## config.mk

```make
export PLATFORM = ihp-sg13g2
export DESIGN_NAME = rotate_align
export DESIGN_NICKNAME = d
export VERILOG_FILES = /design/src/rtl/rotate_align.sv
export SDC_FILE = /design/constraint.sdc
export NUM_CORES = 1
export LEC_CHECK = 0
export ABC_CLOCK_PERIOD_IN_PS = 2150
export BUFFER_PORTS_ARGS = -buffer_cell sg13g2_buf_2
export CAP_MARGIN = 20
export CORE_UTILIZATION = 30
export CTS_BUF_LIST = sg13g2_buf_4 sg13g2_buf_8
export DETAILED_ROUTE_END_ITERATION = 10
export PLACE_DENSITY = 0.56
export SLEW_MARGIN = 20
export SYNTH_ARGS = -nofsm -noshare
export SYNTH_HDL_FRONTEND = slang
export SYNTH_SLANG_ARGS = --single-unit
```

## constraint.sdc

```tcl
create_clock -name clock -period 2.15 [get_ports clock]
set_input_delay 0.3225 -clock clock [delete_from_list [all_inputs] [get_ports clock]]
set_output_delay 0.3225 -clock clock [all_outputs]
set_load 0.1 [all_outputs]
```

## src/rtl/rotate_align.sv

```systemverilog
// rotate_align
// Recovers an unknown right rotation. On an accepted start it captures a
// word and a reference pattern, then rotates the word right one bit per
// cycle until it equals the pattern. It reports the smallest matching
// rotation amount, or that no rotation of the word matches.
//
// Ports
//   clock      : single clock, all state updates on posedge
//   reset_n    : asynchronous active-low reset
//   start_i    : request a search, sampled only while idle
//   word_i     : rotated word to analyse, captured on accepted start
//   pattern_i  : reference word, captured on accepted start
//   busy_o     : high while searching and during the done cycle
//   done_o     : one-cycle pulse marking the result cycle
//   found_o    : a rotation matched (valid from done until next start)
//   amount_o   : number of right rotations of word that equal pattern
module rotate_align #(
    parameter  int N  = 4,
    localparam int AW = (N > 2) ? $clog2(N) : 1
) (
    input  logic          clock,
    input  logic          reset_n,
    input  logic          start_i,
    input  logic [N-1:0]  word_i,
    input  logic [N-1:0]  pattern_i,
    output logic          busy_o,
    output logic          done_o,
    output logic          found_o,
    output logic [AW-1:0] amount_o
);

    typedef enum logic [1:0] {
        IDLE   = 2'd0,
        SEARCH = 2'd1,
        DONE   = 2'd2
    } state_t;

    localparam logic [AW-1:0] CNT_LAST = AW'(N - 1);

    state_t        state_q, state_d;
    logic [N-1:0]  w_q, w_d;
    logic [N-1:0]  p_q, p_d;
    logic [AW-1:0] cnt_q, cnt_d;
    logic          found_q, found_d;
    logic [AW-1:0] amount_q, amount_d;

    always_ff @(posedge clock or negedge reset_n) begin
        if (!reset_n) begin
            state_q  <= IDLE;
            w_q      <= '0;
            p_q      <= '0;
            cnt_q    <= '0;
            found_q  <= 1'b0;
            amount_q <= '0;
        end else begin
            state_q  <= state_d;
            w_q      <= w_d;
            p_q      <= p_d;
            cnt_q    <= cnt_d;
            found_q  <= found_d;
            amount_q <= amount_d;
        end
    end

    always_comb begin
        state_d  = state_q;
        w_d      = w_q;
        p_d      = p_q;
        cnt_d    = cnt_q;
        found_d  = found_q;
        amount_d = amount_q;
        unique case (state_q)
            IDLE: begin
                if (start_i) begin
                    w_d      = word_i;
                    p_d      = pattern_i;
                    cnt_d    = '0;
                    found_d  = 1'b0;
                    amount_d = '0;
                    state_d  = SEARCH;
                end
            end
            SEARCH: begin
                // Candidates are tested in increasing rotation order, so
                // the first hit is the smallest amount for periodic words.
                if (w_q == p_q) begin
                    found_d  = 1'b1;
                    amount_d = cnt_q;
                    state_d  = DONE;
                end else if (cnt_q == CNT_LAST) begin
                    found_d  = 1'b0;
                    amount_d = '0;
                    state_d  = DONE;
                end else begin
                    w_d   = {w_q[0], w_q[N-1:1]};
                    cnt_d = cnt_q + AW'(1);
                end
            end
            DONE: begin
                state_d = IDLE;
            end
            default: begin
                state_d = IDLE;
            end
        endcase
    end

    // Outputs decode registered state only; no input-to-output paths.
    assign busy_o   = (state_q != IDLE);
    assign done_o   = (state_q == DONE);
    assign found_o  = found_q;
    assign amount_o = amount_q;

endmodule

```

**Word level (Yosys, flattened, before mapping)**

Index checks and enable logic that the tools add are counted.
Widths: inputs -> output; s select.

- Register bits after elaboration: 15

- Muxes and demuxes: 19
- Add/sub/neg operators: 1
- Reduce and logical (&&, ||, !) cells: 7
- Equality and inequality tests: 8

Operators by type and width:

| kind | count |
|---|---|
| $mux 2 | 8 |
| $mux 4 | 3 |
| $pmux 2 s2 | 3 |
| $pmux 4 s2 | 1 |
| $ne 2x2->1 const B | 3 |
| $eq 2x2->1 const B | 2 |
| $eq 4x4->1 | 1 |
| $reduce_and 2->1 | 2 |
| $reduce_and 4->1 | 1 |
| $reduce_bool 2->1 | 2 |
| $mux 1 | 3 |
| $ne 3x3->1 const B | 1 |
| $reduce_and 3->1 | 1 |
| $add 2x1->2 const B | 1 |
| $eq 2x1->1 const B | 1 |
| $logic_not 2->1 | 1 |
| $pmux 1 s2 | 1 |

**Longest topological paths before layout**

Gate-level depths: netlist of the first run.

- Depth after elaboration: 4
- Depth in mapped cells: 5
- Gate-level depth less buffers: 4

**Worst setup path before layout of the first run**

OpenSTA, ideal clock, no wires.

- Kind: register to output
- From: register state_q[1]
- To: output port done_o
- Slack: 972 ps
- Stages on the path, launching flop included: 3
- Path buffers: 0
- Required time: 1827 ps
- Arrival time: 855 ps
- Cells stage by stage: dfrbpq_1 > inv_1 > nor2_1

- Word-level cells in the longest chain between the ends: 1

RTL lines:

| element | RTL line | text |
|---|---|---|
| start: declaration | 40 | `state_t state_q, state_d;` |
| start signal: assignment | 56 | `state_q <= state_d;` |
| $eq 2x2->1 | 110 | `assign done_o = (state_q == DONE);` |
| end: declaration | 27 | `output logic done_o,` |

Every way passes these cells.

**Worst setup path in the final report of the first run**

- From: register state_q[0]
- To: output port busy_o

- Word-level cells in the longest chain between the ends: 1

RTL lines:

| element | RTL line | text |
|---|---|---|
| $reduce_bool 2->1 | 109 | `assign busy_o = (state_q != IDLE);` |
| end: declaration | 26 | `output logic busy_o,` |

Every way passes these cells.

==> results.md, run 1 <==
* Leakage Power at 176 nW
* Remaining antenna violation count at 0
* Max-fanout violation count at 0
* Maximum VDD drop at 3.34 mV
* Fin crit period at 1.10 ns
* DRT Metal2 WL at 1.12 mm
* Area grow syn2layout at 15.8%
* Antenna Cells at 0
* Setup violators final at 0
* #FFs+latches synth at 15
* Clock slew at reported path FFs at 0.04 ns
* IO Port Bufs at 15
* Slew Viols, Final at 0
* RSZ-0062 raised after global routing: no
* Ys Warns at 1
* Crit-path cells: or2_2 -> buf_2
* First-pass GRT wire length at 3.90 mm
* Critical path's top delay family: flip-flops
* # DRC at 0
* TritonCTS Sinks at 15
* Slew HR at 90.9%
* Total setup buffers inserted after CTS at 0
* Initial antenna violation count at 0
* Tap cells at 0
* CP bufs+invs at 1
* Yosys top cell by area: dfrbpq_1
* Total GRT Usage at 3.65%
* Longest Clk Path Bufs at 2
* Sequential element share of the synthesized area at 54.3%
* Via/cell ratio at 6.04
* Largest cells by area after synthesis: dfrbpq_1 54%, mux2_1 12%, mux2_2 4.4%
* Worst min-delay path class: reg2reg
* Row Count at 17
* Final nets at 102
* Syn Nets at 79
* Synthesized cell area at 0.00135 sq mm
* Clock Tree Root: buf_4
* Maxcap violations at 0
* CTS Hold Bufs at 0
* CTS tree: built
* Grt ovf at 0
* Fill count at 281
* Finished layout cell area at 0.00157 sq mm
* Die Width at 102 microns
* Initial core utilization at 31.6%
* Top cell type's share of synthesized area at 54.3%
* Initial drt markers at 25
* Post-synth cell types at 21
* Worst setup EP type: output pin
* Metal4 wire length at 15 microns
* Clk_skew at 0.00469 ns
* Syn Inst Count at 68
* Final Hold Fails at 0
* PD cells at 799 mW/mm^2
* Fin crit share at 50.9%
* Count leader, synth: dfrbpq_1
* WS Path Type: reg2out
* Routed vias at 544
* CP peak stage delay at 0.25 ns
* Peak fanout along the critical path at 7
* Die footprint at 0.0104 sq mm
* Core area at 0.00429 sq mm
* Share of cells above drive strength 1 at 30.0%
* IO Pins at 16
* Detail Placement HPWL at 1.77 mm
* Slowest-stage cell, CP: dfrbpq_1
* CP Data Arrival Time at 0.77 ns
* WL final at 2.32 mm
* RePlAce Congestion at 0.494
* Pin count of the biggest net entering global routing at 9
* Final setup TNS at 0 ns
* Cell Area, Placed at 0.00149 sq mm
* WL/cell at 25.8 microns
* Gates resized, CTS repair at 0
* Status: finished, final reports clean
* Fmax at 913 MHz
* Metal3 Wirelength at 1.19 mm
* Most used DFF post-synth: dfrbpq_1
* Mean Syn Cell Area at 19.9 sq um
* TritonCTS Buffers at 5
* CP required at 1.83 ns
* Worst skew pair latency at 0.18 ns
* Pre-antenna DRT Iters at 4
* Crit start category: flop
* Die Span Y at 102 microns
* Worst-Margin Slew at 0.227 ns
* # H-tree levels at 2
* Max layer used: Metal4
* Vias in the first global route at 616
* Synth top cells by count: 15 x dfrbpq_1, 9 x mux2_1, 6 x nand2_1, 5 x nand2b_1
-- sequential cells by signal (all words and copies together) (netlist names) --
signal / count
cnt_q: 2
state_q: 2
amount_o: 2
found_o: 1
p_q: 4
w_q: 4
-- power by group --
group | switching, mW | internal, mW
Sequential | 0.0699 | 0.558
Combinational | 0.257 | 0.213
Clock | 0.0682 | 0.0865
-- path summary, 6_finish.rpt --
| path | from | endpoint | slack, ns | cells past startpoint |
|---|---|---|---|---|
| worst min register to register | found_o | found_o | 0.30 | 2 |
| worst min-delay path | found_o | found_o | 0.30 | 2 |
| worst max-delay path | state_q[0] | busy_o | 1.05 | 2 |
| min in group asynchronous | reset_n | found_o | 0.39 | 1 |
| worst max register to register | state_q[0] | w_q[1] | 1.07 | 4 |
| max in group asynchronous | reset_n | p_q[3] | 1.46 | 2 |
-- per-layer routing --
layer   global-route usage [%]  vias to the layer above
Metal1                       -                      291
Metal2                    8.35                      247
Metal3                    6.47                        6
Metal4                       0                        0
Metal5                       0                        -
-- metrics by stage --
step | setup WS (ns) | power (mW) | hold slack (ns) | util, % | cells
3_3_place_gp | 1.08 | 1.10 | 0.299 | 34.7 | 84
3_5_place_dp | 1.09 | 1.10 | 0.284 | 34.7 | 84
4_1_cts | 1.05 | 1.26 | 0.307 | 36.6 | 90
2_1_floorplan | 0.972 | 1.01 | 0.303 | - | 68
5_1_grt | 1.00 | 1.33 | 0.322 | 36.6 | 90
6_report | 1.05 | 1.25 | 0.299 | 36.6 | 90
-- cell usage in the layout (no fill, tap or decap), types with 3 or more instances in the layout --
cell type	n
inv_1	5
buf_4	5
mux2_1	9
a21oi_1	4
nand2_1	6
xnor2_1	4
buf_2	15
mux2_2	3
dfrbpq_1	15
o21ai_1	4
nand2b_1	5
-- worst reg2reg max path: stages (launching register included) --
cell,delay (ns)
dfrbpq_1,0.25
nor2b_2,0.25
and2_1,0.16
a21oi_2,0.13
mux2_1,0.17
-- final cells by class --
| cell class | count | area [sq um] | share of cell area (%) |
|---|---|---|---|
| multi-input combinational | 48 | 582 | 37.2 |
| clock buffer | 5 | 72.6 | 4.63 |
| clock inverter | 1 | 5.44 | 0.347 |
| inverter | 4 | 21.8 | 1.39 |
| timing repair buffer | 17 | 151 | 9.61 |
| sequential | 15 | 735 | 46.9 |
-- logic make-up (layout without fill, tap and decap cells) --
logic type	after synthesis	count (layout)	synth area share [%]
flip-flops	15	15	54.3
AND/OR/NAND/NOR	21	21	14.2
multiplexers	12	12	16.5
XOR/XNOR	4	4	4.29
AO/OA/AOI/OAI	11	11	8.04
buffers and inverters	5	27	2.68
Power figures use the tool's default switching activity.
==> run 2, diff against run 1 <==
--- a/config.mk
+++ b/config.mk
@@ -5,13 +5,14 @@
 export SDC_FILE = /design/constraint.sdc
 export NUM_CORES = 1
 export LEC_CHECK = 0
-export ABC_CLOCK_PERIOD_IN_PS = 2150
+export ABC_AREA = 1
+export ABC_CLOCK_PERIOD_IN_PS = 890
 export BUFFER_PORTS_ARGS = -buffer_cell sg13g2_buf_2
 export CAP_MARGIN = 20
 export CORE_UTILIZATION = 30
 export CTS_BUF_LIST = sg13g2_buf_4 sg13g2_buf_8
 export DETAILED_ROUTE_END_ITERATION = 10
-export PLACE_DENSITY = 0.56
+export PLACE_DENSITY = 0.58
 export SLEW_MARGIN = 20
 export SYNTH_ARGS = -nofsm -noshare
 export SYNTH_HDL_FRONTEND = slang
==> constraint.sdc (replaced) <==
create_clock -name clock -period 0.89 [get_ports clock]
set_input_delay 0.1335 -clock clock [delete_from_list [all_inputs] [get_ports clock]]
set_output_delay 0.1335 -clock clock [all_outputs]
set_load 0.1 [all_outputs]
==> run 2 against run 1 <==
  * Area after synthesis shrank 1.7%
  * Global-route usage shrank 0.53 points
  * Largest cell class unchanged
  * Clock-buffer cell count did not move
  * Worst hold slack worse by 0.15 ns
  * Highest routed layer unchanged
  * Sequential cell count unchanged
  * Utilization increased by 2.3 points
  * Clock power up 130%
  * Combinational power grew to 2.8 times the previous value
  * Die area is 1.2% lower
  * Register-to-register slack got worse by 1.1 ns
  * Non-clock buffer count up 10
  * Routed wire length decreased by 7.1%
==> results.md, run 2 <==
* CTS tree: built
* Initial drt markers at 53 (+110%)
* Post-synth cell types at 17 (-19%)
* Status: finished, final reports clean
* Crit start category: flop
* Power, Total at 3.17 mW (+150%)
* # H-tree levels at 2 (unchanged)
* Max-fanout violation count at 0 (unchanged)
* Initial antenna violation count at 0 (unchanged)
* Fill count at 287 (+2.1%)
* Ys Warns at 1 (unchanged)
* CP Data Arrival Time at 0.93 ns (+0.16 ns)
* Die Width at 102 microns (-0.58%)
* Core area at 0.00426 sq mm (-0.72%)
* WL/cell at 20.0 microns (-23%)
* Die footprint at 0.0103 sq mm (-1.2%)
* Final Hold Fails at 0 (unchanged)
* Mean Syn Cell Area at 17.3 sq um (-13%)
* Worst setup EP type: flop
* Largest cells by area after synthesis: dfrbpq_1 55%, nand2_1 9.3%, o21ai_1 6.8%
* Antenna Cells at 0 (unchanged)
* Inst Count DP at 98 (+17%)
* # DRC at 0 (unchanged)
* Share of cells above drive strength 1 at 38.0% (+8.0 points)
* Pin count of the biggest net entering global routing at 9 (unchanged)
* Worst min-delay path class: in2reg
* Sequential element share of the synthesized area at 55.3% (+0.96 points)
* Share of total power in the clock network at 11.1% (-1.3 points)
* #FFs+latches synth at 15 (unchanged)
* PD cells at 1920 mW/mm^2 (+140%)
* Top cell type's share of synthesized area at 55.3% (+0.96 points)
* Worst-Margin Slew at 0.214 ns (-0.0132 ns)
* Vias in the first global route at 597 (-3.1%)
* Detail Placement HPWL at 1.71 mm (-3.3%)
* RePlAce Congestion at 0.458 (-7.3%)
* CTS Hold Bufs at 0 (unchanged)
* Clk_skew at 0.00216 ns (-0.00253 ns)
* First-pass GRT wire length at 3.43 mm (-12%)
* Regs by FF count: p_q: 4 flops, w_q: 4 flops
* Most used DFF post-synth: dfrbpq_1
* Sequential power share at 47.1% (-3.0 points)
* Die Span Y at 102 microns (-0.58%)
* CP required at 0.94 ns (-0.89 ns)
* Slew HR at 91.5% (+0.53 points)
* Clock Tree Root: buf_4
* Logic pwr share at 41.7% (+4.2 points)
* Synth top cells by count: 17 x nand2_1, 15 x dfrbpq_1, 10 x o21ai_1, 7 x inv_1
* Row Count at 17 (unchanged)
* Fmax at 1140 MHz
* P_int at 2.11 mW (+150%)
* Maximum VDD drop at 8.26 mV (+150%)
* Initial core utilization at 31.2% (-0.33 points)
* Fin crit period at 0.878 ns
* Syn Nets at 88 (+11%)
* Remaining antenna violation count at 0 (unchanged)
* Maxcap violations at 0 (unchanged)
* Final std cells w/o fill at 108 (+20%)
* Pre-antenna DRT Iters at 4 (unchanged)
* Clock slew at reported path FFs at 0.03 ns (about the same)
* Slew Viols, Final at 0 (unchanged)
* RSZ-0062 raised after global routing: yes
* Synthesized cell area at 0.00133 sq mm (-1.7%)
* Syn Inst Count at 77 (+13%)
* Grt ovf at 0 (unchanged)
* IO Port Bufs at 15 (unchanged)
* Longest Clk Path Bufs at 2 (unchanged)
* Commonest cells after routing, fill and taps aside: 16 x nand2_1, 16 x buf_2, 10 x o21ai_1
* Tap cells at 0 (unchanged)
* Yosys top cell by area: dfrbpq_1
* Worst skew pair latency at 0.18 ns (about the same)
* Total GRT Usage at 3.12% (-0.53 points)
* Final nets at 120 (+18%)
* WL final at 2.16 mm (-7.1%)
* Area grow syn2layout at 24.4%
* WS Path Type: reg2reg
* Leakage Power at 169 nW (-4.2%)
* IO Pins at 16 (unchanged)
* Via/cell ratio at 5.24 (-13%)
* Setup violators final at 0 (unchanged)
* TritonCTS Sinks at 15 (unchanged)
* P_sw at 1.06 mW (+170%)
* TritonCTS Buffers at 5 (unchanged)
* Count leader, synth: nand2_1
* Fin crit share at 98.7%
* Peak fanout along the critical path at 3 (-4)
* Final core occ at 38.9% (+2.3 points)
* Sw frac at 33.3% (+1.8 points)
* Routed vias at 566 (+4.0%)
==> run 2: final timing paths <==
| kind | cells after the start | end | startpoint | slack (ns) |
|---|---|---|---|---|
| max in group asynchronous | 2 | amount_o[0] | reset_n | 0.48 |
| min | 2 | p_q[0] | pattern_i[0] | 0.15 |
| max | 7 | cnt_q[1] | p_q[2] | 0.01 |
| max reg2reg | 7 | cnt_q[1] | p_q[2] | 0.01 |
| min in group asynchronous | 1 | p_q[0] | reset_n | 0.20 |
| min reg2reg | 2 | amount_o[1] | amount_o[1] | 0.29 |
==> run 2: power by group through the flow <==
stage	sequential [mW]	clock, mW	combinational (mW)
2_1_floorplan	1.58	0	0.844
3_3_place_gp	1.47	0	1.19
3_5_place_dp	1.48	0	1.21
4_1_cts	1.47	0.366	1.22
5_1_grt	1.52	0.396	1.47
6_report	1.50	0.353	1.32
==> run 2: final cells by class <==
| class | count | area, sq um | area share, % |
|---|---|---|---|
| Clock inverter | 1 | 5.44 | 0.329 |
| Sequential cell | 15 | 748 | 45.2 |
| Inverter | 8 | 45.4 | 2.74 |
| Clock buffer | 5 | 72.6 | 4.39 |
| Multi-Input combinational cell | 52 | 519 | 31.4 |
| Timing Repair Buffer | 27 | 265 | 16.0 |
==> run 2: critical path: stages, from the launching register on <==
cell and delay [ns]:
dfrbpq_2 0.19, xor2_1 0.11, nor2_2 0.08, nand2_2 0.07, nand2_2 0.05, nand2_2 0.07
buf_2 0.10, o21ai_1 0.08
==> run 2: per-stage QoR <==
| stage | setup TNS, ns | cell area (sq um) | setup slack [ns] | hold slack, ns |
|---|---|---|---|---|
| 5_1_grt | -0.460 | 1650 | -0.0773 | 0.138 |
| 4_1_cts | 0 | 1590 | 0.0111 | 0.146 |
| 6_report | 0 | 1650 | 0.0116 | 0.151 |
| 3_3_place_gp | 0 | 1520 | 0.0491 | 0.277 |
| 2_1_floorplan | 0 | 1330 | 0.0801 | 0.231 |
| 3_5_place_dp | 0 | 1520 | 0.0203 | 0.280 |
==> run 2: logic make-up (layout without fill, tap and decap cells) <==
logic type | Yosys count | in the layout | share of synthesized area [%]
and+or+nand+nor | 30 | 30 | 18.7
DFF | 15 | 15 | 55.3
AOI/OAI and AO/OA | 14 | 14 | 9.96
buffers and inverters | 10 | 41 | 6.28
xor gates and xnor gates | 4 | 4 | 4.37
muxes | 4 | 4 | 5.46
==> run 2: repair_timing <==
action / CTS / global route
setup buffers: 0 / 4
setup endpoints to repair: 0 / 8
gates resized for setup: 0 / 11
==> run 2: per-layer routing <==
layer | GRT usage (%) | routed length [microns] | up-vias
Metal1 | - | - | 319
Metal2 | 9.02 | 1380 | 239
Metal3 | 4.16 | 750 | 8
Metal4 | 0 | 25 | 0
Metal5 | 0 | 0 | -
==> run 3, diff against run 2 <==
--- a/config.mk
+++ b/config.mk
@@ -13,6 +13,7 @@
 export CTS_BUF_LIST = sg13g2_buf_4 sg13g2_buf_8
 export DETAILED_ROUTE_END_ITERATION = 10
 export PLACE_DENSITY = 0.58
+export SETUP_SLACK_MARGIN = 0.05
 export SLEW_MARGIN = 20
 export SYNTH_ARGS = -nofsm -noshare
 export SYNTH_HDL_FRONTEND = slang
==> run 3 against run 2 <==
  * Power is 2.2% higher
  * Design area is 1.9% higher
  * Highest routed layer unchanged
  * Non-clock buffer count is 1 higher
  * Die area stayed put
  * Cell count is 0.93% higher
  * Routed wire length is 2.2% higher
  * Clock power hardly changed
  * Sequential power hardly changed
  * Global-route usage is 0.11 points higher
  * First-iteration DRC count is 11% lower
  * Fmax is 0.53% higher
==> results.md, run 3 (synthesis results as in run 2) <==
* Setup violators final at 0 (unchanged)
* CP required at 0.94 ns (about the same)
* Status: finished, final reports clean
* Crit start category: flop
* CP Data Arrival Time at 0.93 ns (about the same)
* Maximum VDD drop at 8.36 mV (+1.2%)
* Clk_skew at 0.00220 ns (+0.0000375 ns)
* RePlAce Congestion at 0.458 (unchanged)
* FF+latch area at 748 sq um (unchanged)
* Via/cell ratio at 5.30 (+1.2%)
* Maxcap violations at 0 (unchanged)
* Metal3 Wirelength at 789 microns (+5.2%)
* Metal2 Use GR at 9.30% (+0.28 points)
* First-pass GRT wire length at 3.56 mm (+3.8%)
* Worst min-delay path class: in2reg
* Fin crit period at 0.874 ns (-0.00466 ns)
* Sequential power share at 46.1% (-1.0 points)
* DRT Metal2 WL at 1.39 mm (+0.43%)
* Fmax at 1140 MHz (+0.53%)
* Tap cells at 0 (unchanged)
* Detail Placement HPWL at 1.71 mm (unchanged)
* Cell Area, Placed at 0.00152 sq mm (unchanged)
* RSZ-0062 raised after global routing: yes
* Inst Count DP at 98 (unchanged)
* Metal4 wire length at 27 microns (+8.0%)
* Slew Viols, Final at 0 (unchanged)
* Clock Tree Root: buf_4
* IO Port Bufs at 15 (unchanged)
* Metal4 usage at 0% (unchanged)
* Total GRT Usage at 3.23% (+0.11 points)
* WS Path Type: reg2reg
* Row Count at 17 (unchanged)
* Leakage Power at 167 nW (-1.1%)
* Final Hold Fails at 0 (unchanged)
* GR Util Metal3 at 4.34% (+0.17 points)
* Finished layout cell area at 0.00169 sq mm (+1.9%)
* WL/cell at 20.2 microns (+1.3%)
* Initial antenna violation count at 0 (unchanged)
* WL final at 2.20 mm (+2.2%)
* Pre-antenna DRT Iters at 5 (+1)
* Vias in the first global route at 616 (+3.2%)
* Initial core utilization at 31.2% (unchanged)
* PD cells at 1920 mW/mm^2 (+0.32%)
* Worst r2r src: w_q[0]
* Die footprint at 0.0103 sq mm (unchanged)
* Logic pwr share at 43.0% (+1.3 points)
* # DRC at 0 (unchanged)
* TritonCTS Sinks at 15 (unchanged)
* Longest Clk Path Bufs at 2 (unchanged)
* Peak fanout along the critical path at 3 (unchanged)
* Worst-Margin Slew at 0.214 ns (+0.000550 ns)
* Grt ovf at 0 (unchanged)
* P_sw at 1.08 mW (+2.6%)
* Share of total power in the clock network at 10.9% (-0.2 points)
* Remaining antenna violation count at 0 (unchanged)
* Die Width at 102 microns (unchanged)
* Initial drt markers at 47 (-11%)
* Fill count at 288 (+0.35%)
* Sw frac at 33.5% (+0.12 points)
* Most heavily used metal layer in global routing: Metal2
* Routed vias at 578 (+2.1%)
* Share of cells above drive strength 1 at 39.4% (+1.5 points)
* P_int at 2.16 mW (+2.0%)
* # H-tree levels at 2 (unchanged)
* Regs by FF count: p_q: 4 flops, w_q: 4 flops
* CTS tree: built
* Final std cells w/o fill at 109 (+0.93%)
* IO Pins at 16 (unchanged)
* Worst skew pair latency at 0.18 ns (about the same)
* Max-fanout violation count at 0 (unchanged)
* Core area at 0.00426 sq mm (unchanged)
* Area grow syn2layout at 26.7%
* Final nets at 121 (+0.83%)
* Clock slew at reported path FFs at 0.03 ns (about the same)
* Pin count of the biggest net entering global routing at 9 (unchanged)
* Crit path launch: w_q[0]
* CTS Hold Bufs at 0 (unchanged)
* Hold Crit Start: pattern_i[0]
* Fin crit share at 98.2% (-0.52 points)
* Multi-input gate area in the final layout at 528 sq um (+1.7%)
* Commonest cells after routing, fill and taps aside: 15 x nand2_1, 15 x buf_2, 10 x o21ai_1
* Worst setup EP type: flop
* Slew HR at 91.5% (about the same)
* TritonCTS Buffers at 5 (unchanged)
* Antenna Cells at 0 (unchanged)
* Die Span Y at 102 microns (unchanged)
run 3: cell count changes in the layout (fill, tap and decap cells not counted), sizes merged:
cell,change
buf,+1
run 3: path summary, 6_finish.rpt:
check,end,slack [ns],cells past startpoint
worst min register to register,amount_o[1],0.29,2
max in group asynchronous,amount_o[0],0.48,2
worst min-delay path,p_q[0],0.15,2
min in group asynchronous,p_q[0],0.20,1
worst max-delay path,cnt_q[1],0.02,7
worst max register to register,cnt_q[1],0.02,7
run 3: worst max-delay path, stage by stage, from the launching register on:
cell,delay (ns)
dfrbpq_2,0.19
xor2_1,0.11
nor2_2,0.08
nand2_2,0.08
nand2_2,0.05
nand2_2,0.07
buf_2,0.10
o21ai_1,0.08
run 3: layer usage:
layer	vias to the layer above	share of wire, %
Metal1	321	-
Metal3	7	36
Metal4	0	1.2
Metal5	-	0
Metal2	250	63
run 3: final cells by class:
cell class	count	share of cell area (%)
Inverter	8	2.69
Sequential cell	15	44.3
Multi-Input combinational cell	52	31.3
Timing Repair Buffer	28	17.0
Clock inverter	1	0.323
Clock buffer	5	4.31
run 3: power groups by stage:
stage	Sequential (mW)	Combinational, mW	Clock, mW
finish	1.49	1.39	0.355
global route	1.52	1.53	0.396
global placement	1.47	1.19	0
detailed placement	1.48	1.21	0
floorplan	1.58	0.844	0
CTS	1.48	1.29	0.366
run 3: per-stage QoR:
step | setup slack (ns) | utilization, % | power (mW) | setup TNS [ns] | hold slack, ns
detailed placement | 0.0203 | 35.6 | 2.69 | 0 | 0.280
floorplan | 0.0801 | - | 2.42 | 0 | 0.231
global route | -0.0619 | 39.6 | 3.45 | -0.338 | 0.138
global placement | 0.0491 | 35.6 | 2.66 | 0 | 0.277
finish | 0.0162 | 39.6 | 3.24 | 0 | 0.150
CTS | 0.0283 | 38.3 | 3.14 | 0 | 0.146
run 3: what timing repair did:
action | in CTS | in global routing
pin swaps | 4 | 7
setup buffers | 3 | 3
resized for setup | 5 | 10
setup endpoints to repair | 7 | 12
